==> src/rtl/sync_fifo_param.sv <==
// Single-clock FIFO with occupancy count, almost-full/almost-empty thresholds,
// a registered read port with valid strobe, and sticky overflow/underflow flags.
module sync_fifo_param #(
  parameter int WIDTH    = 8,
  parameter int DEPTH    = 16,
  parameter int AF_LEVEL = DEPTH - 2,
  parameter int AE_LEVEL = 2
) (
  input  logic                     clk,
  input  logic                     rst,
  input  logic                     wr_req,
  input  logic [WIDTH-1:0]         data_in,
  input  logic                     rd_req,
  output logic [WIDTH-1:0]         data_out,
  output logic                     data_valid,
  output logic                     empty,
  output logic                     full,
  output logic                     almost_empty,
  output logic                     almost_full,
  output logic [$clog2(DEPTH):0]   count,
  output logic                     overflow,
  output logic                     underflow
);

  localparam int AW = $clog2(DEPTH);
  localparam int CW = AW + 1;
  localparam logic [CW-1:0] AF_TH = CW'(AF_LEVEL);
  localparam logic [CW-1:0] AE_TH = CW'(AE_LEVEL);

  logic [WIDTH-1:0] r_mem [DEPTH];

  logic [CW-1:0]    r_wr_ptr;
  logic [CW-1:0]    r_rd_ptr;
  logic [WIDTH-1:0] r_data_out;
  logic             r_data_valid;
  logic             r_overflow;
  logic             r_underflow;

  logic [AW-1:0]    w_wr_addr;
  logic [AW-1:0]    w_rd_addr;
  logic [CW-1:0]    w_count;
  logic             w_full;
  logic             w_empty;
  logic             w_wr_acc;
  logic             w_rd_acc;

  assign w_wr_addr = r_wr_ptr[AW-1:0];
  assign w_rd_addr = r_rd_ptr[AW-1:0];

  // Status is a pure function of the registered pointers, so no request
  // input ever reaches an output combinationally.
  assign w_count = r_wr_ptr - r_rd_ptr;
  assign w_empty = (r_wr_ptr == r_rd_ptr);
  assign w_full  = (w_wr_addr == w_rd_addr) && (r_wr_ptr[AW] != r_rd_ptr[AW]);

  assign w_wr_acc = wr_req && !w_full && !rst;
  assign w_rd_acc = rd_req && !w_empty && !rst;

  // Storage carries no reset so it can map onto block RAM.
  always_ff @(posedge clk) begin
    if (w_wr_acc) begin
      r_mem[w_wr_addr] <= data_in;
    end
  end

  always_ff @(posedge clk) begin
    if (rst) begin
      r_wr_ptr     <= '0;
      r_rd_ptr     <= '0;
      r_data_out   <= '0;
      r_data_valid <= 1'b0;
      r_overflow   <= 1'b0;
      r_underflow  <= 1'b0;
    end else begin
      r_data_valid <= w_rd_acc;
      if (w_wr_acc) begin
        r_wr_ptr <= r_wr_ptr + 1'b1;
      end
      if (w_rd_acc) begin
        r_rd_ptr   <= r_rd_ptr + 1'b1;
        r_data_out <= r_mem[w_rd_addr];
      end
      if (wr_req && w_full) begin
        r_overflow <= 1'b1;
      end
      if (rd_req && w_empty) begin
        r_underflow <= 1'b1;
      end
    end
  end

  assign data_out     = r_data_out;
  assign data_valid   = r_data_valid;
  assign empty        = w_empty;
  assign full         = w_full;
  assign count        = w_count;
  assign almost_full  = (w_count >= AF_TH);
  assign almost_empty = (w_count <= AE_TH);
  assign overflow     = r_overflow;
  assign underflow    = r_underflow;

endmodule

==> config.mk <==
export PLATFORM = ihp-sg13g2
export DESIGN_NAME = sync_fifo_param
export DESIGN_NICKNAME = d
export VERILOG_FILES = /design/src/rtl/sync_fifo_param.sv
export SDC_FILE = /design/constraint.sdc
export NUM_CORES = 1
export LEC_CHECK = 0
export ABC_AREA = 0
export BUFFER_PORTS_ARGS = -buffer_cell sg13g2_buf_2
export CAP_MARGIN = 15
export CORE_UTILIZATION = 60
export DETAILED_ROUTE_END_ITERATION = 10
export PLACE_DENSITY = 0.89
export SETUP_SLACK_MARGIN = 0.15
export SYNTH_ARGS = -nofsm -noshare
export SYNTH_HDL_FRONTEND = slang
export SYNTH_SLANG_ARGS = --single-unit
==> constraint.sdc <==
create_clock -name clk -period 4.4 [get_ports clk]
set_input_delay 0.66 -clock clk [delete_from_list [all_inputs] [get_ports clk]]
set_output_delay 0.66 -clock clk [all_outputs]
set_load 0.005 [all_outputs]
==> impl_metrics.ini, run 1 <==
[floorplanning]
pin_count = 32
die_h_um = 183
tapCellCount = 0
rows = 38
core_mm2 = 0.0212
die_w_um = 183
start_util_pct = 62.2
die-area_mm2 = 0.0336

[sta]
setup_viol = 0
rsz0062_at_grt = false
fmax_mhz = 362
relSlewSlack_pct = 57.9
tightest_slew_ps = 1060
finalCritPeriodShare_pct = 62.7
hold_viol = 0
drv_fanout = 1
timing.final.crit_period_ps = 2760
skew_ps = 5.75
setup_slack_ps = 1640
finalSetupTns_ps = 0
final-max-slew-violation-count = 0

[critical_path]
ff2ff_setup_slack_ps = 1820
r2r_start = r_rd_ptr[0]
crit_required_ps = 3740
cp-end-kind = output pin
arrival_ps = 2100
crit_buf_inv = 2
crit_family = compound AO/OA/AOI/OAI gates
r2r_cells = 8
r2r-end = r_mem[3][0]
slowest_delay_ps = 320
crit_type = flip-flop to output pin
crit_fanout = 8
worstPathCellList = buf_1 -> nand2b_1 -> o21ai_1 -> a221oi_1 -> a21oi_1 -> xnor2_1 -> and3_1 -> buf_2
start_kind = flip-flop
slowest_stage = o21ai_1

[placed_design]
dp.final_hpwl_um = 17400
gp_congestion = 0.465
port_buffers = 31
preCtsSetupSlack_ps = 1950

[cells_and_area]
ff_latch_area_mm2 = 0.00730
num-nets-final = 789
multi_input_area_mm2 = 0.00521
area_delta_synth_final_pct = 20.0
num_antenna_cells = 0
drive_above_1_share_pct = 10.8
fill_cells = 728

[global_routing]
grt_overflow_total = 0
first_global_vias = 5213
grt_antenna_before_repair = 0
grt.total_usage_pct = 10.5
grt_pass1_wl_um = 39500
grt_max_degree = 17

[yosys]
yosysTopAreaCell = dfrbpq_1
yosysUniqueCellTypes = 34
synth_area_leaders = dfrbpq_1 (55%), mux2_1 (19%), mux4_1 (8.1%), nor2_1 (1.8%), buf_1 (1.8%)
ys.flop_type = dfrbpq_1
syn-cell-area_mm2 = 0.0132
synthTopCellsByCount = dfrbpq_1 (149), mux2_1 (137), nor2_1 (33)
synth_most_common_cell = dfrbpq_1
synth.avg_cell_area_um2 = 23.7
yosys_warnings = 1
ys_seq_area_share_pct = 55.3
syn_inst = 557
yosys_register_bits = 149
synth_top_area_share_pct = 55.3

[routing]
dr.pass1.iters = 4
vias = 5065
wire_per_inst_um = 32.7
drc = 0
detailroute.wirelength.metal4_um = 2010
drt_iter0_drc = 365
routedLengthmetal2_um = 12900
metal3_length_um = 10600
wl_um = 25700
vias_per_cell = 6.44
ant_nets = 0

[cts]
holdBufCountCts = 0
cts-root-buf = buf_8
tritoncts = done
cts_buffer_depth = 3
cts.sinks = 149
postCtsSetupRepairBufs = 0
cts_made_buffers = 49
clock_latency_ps = 370
cts_resized = 0
htree_levels = 5
clk_pin_slew_ps = 20

[worst_hold_path]
min_path_cells = 2
hold_end = underflow
worstHoldStart = underflow
hp-class = flip-flop to flip-flop

[power]
power_density_mw_per_mm2 = 247
p_leak_nw = 476
p_total_w = 0.00391
vdd_drop_max_uv = 2340

[run]
cap_violations = 0

[run_status]
status = finished, violations left
violations = max-fanout violations
==> worst max-delay path by stage <==
stage,from,cells past startpoint,to,slack (ps)
4_1_cts,r_rd_ptr[1],8,almost_empty,1690
2_1_floorplan,r_wr_ptr[0],8,almost_empty,2660
6_report,r_rd_ptr[0],8,almost_empty,1640
3_3_place_gp,r_rd_ptr[0],8,r_mem[0][5],2140
3_5_place_dp,r_rd_ptr[0],8,r_mem[0][4],1950
5_1_grt,r_rd_ptr[1],8,almost_empty,1560
==> registers in the layout, summed over array words and instances, names as in the netlist <==
| signal | count |
|---|---|
| data_valid | 1 |
| r_rd_ptr | 5 |
| underflow | 1 |
| r_wr_ptr | 5 |
| overflow | 1 |
| data_out | 8 |
| r_mem | 128 |
==> metal layers <==
layer | up-vias | part of all wire [%] | track usage (%)
Metal5 | - | 0.63 | 0
Metal3 | 312 | 41 | 15.5
Metal2 | 2317 | 50 | 26.9
Metal4 | 18 | 7.8 | 1.14
Metal1 | 2418 | - | -
==> worst register-to-register path, delay by kind of cell (launching register included) <==
kind                   cells  stage delay (ps)
flip-flops                 1              270
XOR/XNOR                   1              240
AND/OR/NAND/NOR            3             1100
buffers and inverters      3              500
multiplexers               1              340
==> layout by cell type, fill, tap and decap left out, drive strengths merged, types with 22 or more instances in the layout <==
cell,n
tiehi,149
mux4,28
buf,127
inv,22
nor2,33
dfrbpq,149
nand2,25
mux2,137
o21ai,23
==> cells by family after synthesis <==
group,share of synthesized area [%]
AO/OA/AOI/OAI,2.82
multiplexers,26.9
XOR/XNOR,1.98
other,0.0550
AND/OR/NAND/NOR,7.76
buffers and inverters,5.19
flip-flops,55.3
==> where the power goes <==
part	internal, W	switching (W)
Clock	0.00108	0.000485
Combinational	0.000155	0.000130
Sequential	0.00200	0.0000563
Total	0.00324	0.000671
==> metrics by stage <==
step,cell area [um^2],util (%),hold slack [ps],cells
after floorplan,14300,-,269,705
after global placement,14300,67.2,275,726
after detailed placement,14300,67.2,302,726
after CTS,15800,74.6,309,786
after global routing,15800,74.6,325,786
final,15800,74.6,302,786
==> area by class of cell <==
type	instances	area share, %
Inverter	11	0.412
Multi-Input combinational cell	339	32.9
Clock inverter	11	0.378
Sequential cell	149	46.1
Tie cell	149	6.83
Clock buffer	49	9.49
Timing Repair Buffer	78	3.93
(Power assumes the default switching activity.)
==> run 2: changes to the inputs <==
--- a/config.mk
+++ b/config.mk
@@ -5,12 +5,12 @@
 export SDC_FILE = /design/constraint.sdc
 export NUM_CORES = 1
 export LEC_CHECK = 0
-export ABC_AREA = 0
+export ABC_AREA = 1
 export BUFFER_PORTS_ARGS = -buffer_cell sg13g2_buf_2
 export CAP_MARGIN = 15
-export CORE_UTILIZATION = 60
+export CORE_UTILIZATION = 55
 export DETAILED_ROUTE_END_ITERATION = 10
-export PLACE_DENSITY = 0.89
+export PLACE_DENSITY = 0.86
 export SETUP_SLACK_MARGIN = 0.15
 export SYNTH_ARGS = -nofsm -noshare
 export SYNTH_HDL_FRONTEND = slang
==> constraint.sdc (replaced) <==
create_clock -name clk -period 2.2 [get_ports clk]
set_input_delay 0.33 -clock clk [delete_from_list [all_inputs] [get_ports clk]]
set_output_delay 0.33 -clock clk [all_outputs]
set_load 0.005 [all_outputs]
==> impl_metrics.ini, run 2 <==
[global_routing]
grt_overflow_total = 0
metal3_usage_pct = 15.9
first_global_vias = 6646
grt.total_usage_pct = 11.1
top_usage_layer = Metal2
gr-usage-metal2_pct = 29.4
grt_pass1_wl_um = 46700
grt_antenna_before_repair = 0
grt_max_degree = 17
metal4_usage_pct = 0.678

[floorplanning]
tapCellCount = 0
die_h_um = 193
die-area_mm2 = 0.0374
rows = 41
pin_count = 32
core_mm2 = 0.0245
die_w_um = 193
start_util_pct = 56.3

[sta]
skew_ps = 4.81
rsz0062_at_grt = false
hold_viol = 0
fmax_mhz = 524
tightest_slew_ps = 409
holdWs_ps = 150
final-max-slew-violation-count = 0
timing.final.crit_period_ps = 1910
finalCritPeriodShare_pct = 86.7
drv_fanout = 1
finalSetupTns_ps = 0
setup_viol = 0
relSlewSlack_pct = 83.7

[yosys]
yosysUniqueCellTypes = 26
ys.flop_type = dfrbpq_1
yosysTopAreaCell = dfrbpq_1
syn-cell-area_mm2 = 0.0138
synth.avg_cell_area_um2 = 15.2
yosys_warnings = 1
syn_inst = 905
synth_area_leaders = dfrbpq_1 (53%), nand2_1 (13%), nand3_1 (9.7%), o21ai_1 (5.1%), nand2b_1 (3.6%)
yosys_register_bits = 149
synth_top_area_share_pct = 52.9
ys_seq_area_share_pct = 52.9
synthTopCellsByCount = nand2_1 (244), dfrbpq_1 (149), nand3_1 (148)
synth_most_common_cell = nand2_1

[placed_design]
dp.final_hpwl_um = 22800
gp_congestion = 0.528
port_buffers = 31

[critical_path]
crit_fanout = 8
crit_required_ps = 1870
arrival_ps = 1580
cp-end-kind = output pin
start_kind = flip-flop
crit_type = flip-flop to output pin

[routing]
wire_per_inst_um = 26.1
wl_um = 30300
drt_iter0_drc = 571
vias = 6849
dr.pass1.iters = 5
drc = 0
ant_nets = 0
vias_per_cell = 5.91

[run]
cap_violations = 0

[cts]
cts.sinks = 149
cts-root-buf = buf_8
cts_buffer_depth = 3
tritoncts = done
cts_made_buffers = 49
holdBufCountCts = 0
clock_latency_ps = 370
clk_pin_slew_ps = 20
htree_levels = 5

[worst_hold_path]
hp-class = input port to flip-flop

[run_status]
violations = max-fanout violations
status = finished, violations left

[power]
p_int_w = 0.00609
p_leak_nw = 583
power_density_mw_per_mm2 = 441
p_sw_w = 0.00122
p_clk_share_pct = 42.8
pwr-share-comb_pct = 4.4
vdd_drop_max_uv = 11100
p_sw_share_pct = 16.7
pwr-share-seq_pct = 52.8

[cells_and_area]
area_delta_synth_final_pct = 20.3
final_cell_mix = nand2_1 (244), dfrbpq_1 (149), tiehi (149)
regMostFlops = r_mem
drive_above_1_share_pct = 9.41
final_common_cell = nand2_1
num_antenna_cells = 0
largest_reg_flops = 128
num-nets-final = 1161
## run 2: repair_timing
action                     in CTS  in global routing
setup buffers                   0                  0
setup endpoints to repair       0                  2
resized for setup               0                  1
## run 2: layout make-up
cell class              instances  area [um^2]
flip-flops and latches        149         7300
multi-input cells             652         5560
repair buffers                115          894
clock inverters                11         59.9
inverters                      33          183
fillers                      1218         7890
tie cells                     149         1080
clock buffers                  49         1500
## run 2: cells by family after synthesis
family / count (synthesis) / synth area share [%]
compound gates: 126 / 8.38
simple gates: 514 / 30.7
buf+inv: 103 / 6.68
flops: 149 / 52.9
xor+xnor: 12 / 1.26
other cells: 1 / 0.0526
## run 2: routing by layer
metal   routed length (um)  vias up  part of all wire (%)
Metal1                   -     3434                     -
Metal4                2370       12                   7.8
Metal5                  51        -                  0.17
Metal2               15800     3076                    52
Metal3               12100      327                    40
## run 2: metrics by stage
step           util [%]  area (um^2)  worst slack [ps]  std cells  power, W
2_1_floorplan         -        14900               949       1053   0.00407
3_3_place_gp       61.4        15000               570       1098   0.00418
3_5_place_dp       61.4        15000               494       1098   0.00420
4_1_cts            67.8        16600               227       1158   0.00731
5_1_grt            67.8        16600               155       1158   0.00750
6_report           67.8        16600               292       1158   0.00731
## run 2: path summary, 6_finish.rpt
path / from / to / slack, ps / depth (start not counted)
min reg2reg: r_mem[12][5] / r_mem[12][5] / 280 / 2
max reg2reg: r_wr_ptr[3] / r_mem[14][6] / 560 / 10
min: rst / r_rd_ptr[4] / 150 / 2
max: r_rd_ptr[0] / almost_empty / 290 / 7
## run 2: worst max-delay path, cell delays in order (launching register included)
cell	delay, ps
dfrbpq_1	240
buf_2	170
nand2_1	120
a21oi_1	170
xnor2_1	130
nand2b_1	120
nor3_1	130
buf_2	110
## run 2: power by group through the flow
stage / combinational (W) / sequential, W / clock [W]
floorplan: 0.000209 / 0.00387 / 0
global placement: 0.000301 / 0.00388 / 0
detailed placement: 0.000311 / 0.00389 / 0
CTS: 0.000316 / 0.00386 / 0.00314
global route: 0.000361 / 0.00386 / 0.00327
finish: 0.000323 / 0.00386 / 0.00313
==> run 3: changes to the inputs <==
--- a/config.mk
+++ b/config.mk
@@ -8,9 +8,9 @@
 export ABC_AREA = 1
 export BUFFER_PORTS_ARGS = -buffer_cell sg13g2_buf_2
 export CAP_MARGIN = 15
-export CORE_UTILIZATION = 55
+export CORE_UTILIZATION = 46
 export DETAILED_ROUTE_END_ITERATION = 10
-export PLACE_DENSITY = 0.86
+export PLACE_DENSITY = 0.75
 export SETUP_SLACK_MARGIN = 0.15
 export SYNTH_ARGS = -nofsm -noshare
 export SYNTH_HDL_FRONTEND = slang
==> impl_metrics.ini, run 3 (synthesized netlist as in run 2, its figures left out) <==
[routing]
ant_nets = 0
wl_um = 30700
wire_per_inst_um = 26.5
drc = 0
detailroute.wirelength.metal4_um = 1920
routedLengthmetal2_um = 15200
vias = 6765
vias_per_cell = 5.84
metal3_length_um = 13600
dr.pass1.iters = 4
drt_iter0_drc = 434

[cts]
cts_made_buffers = 49
cts_buffer_depth = 3
clk_pin_slew_ps = 30
holdBufCountCts = 0
cts.sinks = 149
htree_levels = 5
tritoncts = done
clock_latency_ps = 370
cts-root-buf = buf_8

[power]
vdd_drop_max_uv = 10500
p_leak_nw = 885
power_density_mw_per_mm2 = 441

[critical_path]
worstPathCellList = buf_1 -> inv_2 -> o21ai_1 -> o21ai_1 -> nor2_1 -> xnor2_1 -> nand2b_1 -> buf_2
crit_buf_inv = 3
ff2ff_setup_slack_ps = 490
r2r_cells = 10
crit_fanout = 8
cp-end-kind = output pin
path_depth = 8
crit_required_ps = 1870
arrival_ps = 1500
start_kind = flip-flop
crit_type = flip-flop to output pin
cp_common_cell = o21ai_1
slowest_stage = buf_1
slowest_delay_ps = 200
r2r_start = r_rd_ptr[1]
crit_family = buffers and inverters
crit_start = r_rd_ptr[3]
r2r-end = data_out[3]
endpoint = almost_full

[sta]
tightest_slew_ps = 457
fmax_mhz = 546
skew_ps = 8.85
final-max-slew-violation-count = 0
relSlewSlack_pct = 81.8
rsz0062_at_grt = false
finalSetupTns_ps = 0
hold_viol = 0
timing.final.crit_period_ps = 1830
drv_fanout = 1
setup_viol = 0
finalCritPeriodShare_pct = 83.3

[floorplanning]
pin_count = 32
start_util_pct = 46.9
die-area_mm2 = 0.0433
core_mm2 = 0.0294
die_h_um = 208
rows = 45
tapCellCount = 0
die_w_um = 208

[placed_design]
port_buffers = 31
gp_congestion = 0.536
dp.final_hpwl_um = 23500

[global_routing]
first_global_vias = 6707
grt_max_degree = 17
grt_overflow_total = 0
grt_pass1_wl_um = 46600
grt_antenna_before_repair = 0
grt.total_usage_pct = 9.67

[cells_and_area]
num_antenna_cells = 0
num-nets-final = 1162
final_util_pct = 56.5
final_cell_mix = nand2_1 (244), dfrbpq_1 (149), tiehi (149)
fill_cells = 1626
final_common_cell = nand2_1
largest_reg_flops = 128
area_delta_synth_final_pct = 20.5
drive_above_1_share_pct = 9.66
regMostFlops = r_mem

[worst_hold_path]
hp-class = input port to flip-flop

[run_status]
violations = max-fanout violations
status = finished, violations left

[run]
cap_violations = 0
[run 3: worst register-to-register path: cells and delay by family (launching register included)]
kind | cells | stage delay, ps
and+or+nand+nor | 6 | 750
AOI/OAI and AO/OA | 1 | 100
buffers and inverters | 3 | 530
DFF | 1 | 220
[run 3: through the flow]
step | std cells | setup WS [ps] | power, W | hold WS, ps | cell area (um^2)
6_report | 1159 | 368 | 0.00733 | 113 | 16600
3_3_place_gp | 1099 | 567 | 0.00419 | 275 | 15000
3_5_place_dp | 1099 | 518 | 0.00420 | 273 | 15000
2_1_floorplan | 1053 | 949 | 0.00407 | 264 | 14900
5_1_grt | 1159 | 212 | 0.00752 | 95.3 | 16600
4_1_cts | 1159 | 296 | 0.00734 | 100 | 16600
[run 3: final cells by class]
class	instances	area [um^2]	share of cell area (%)
multi-input cells	652	5560	33.5
inverters	33	185	1.11
repair buffers	116	920	5.54
flip-flops and latches	149	7300	43.9
clock buffers	49	1500	9.05
clock inverters	11	59.9	0.360
tie cells	149	1080	6.51
[run 3: how the worst min path moves through the flow]
stage	start	endpoint	slack (ps)	cells after the start
2_1_floorplan	r_mem[8][0]	r_mem[8][0]	260	2
3_3_place_gp	r_mem[0][6]	r_mem[0][6]	270	2
3_5_place_dp	underflow	underflow	270	2
4_1_cts	rst	r_rd_ptr[4]	100	2
5_1_grt	rst	r_rd_ptr[4]	100	2
6_report	rst	r_rd_ptr[4]	110	2
[run 3: what timing repair did]
action	4_1_cts	5_1_grt
setup endpoints to repair	0	1
gates resized for setup	0	1
setup buffers	0	0
[run 3: layer usage]
layer / vias to the layer above / part of all wire (%) / track usage, %
Metal5: - / 0 / 0
Metal4: 0 / 6.2 / 0.851
Metal3: 250 / 44 / 15.4
Metal2: 3082 / 49 / 23.3
Metal1: 3433 / - / -
[run 3: power by group]
| part | switching, W | internal [W] |
|---|---|---|
| Clock | 0.000984 | 0.00217 |
| Combinational | 0.000210 | 0.000113 |
| Sequential | 0.0000403 | 0.00381 |
| Total | 0.00123 | 0.00609 |
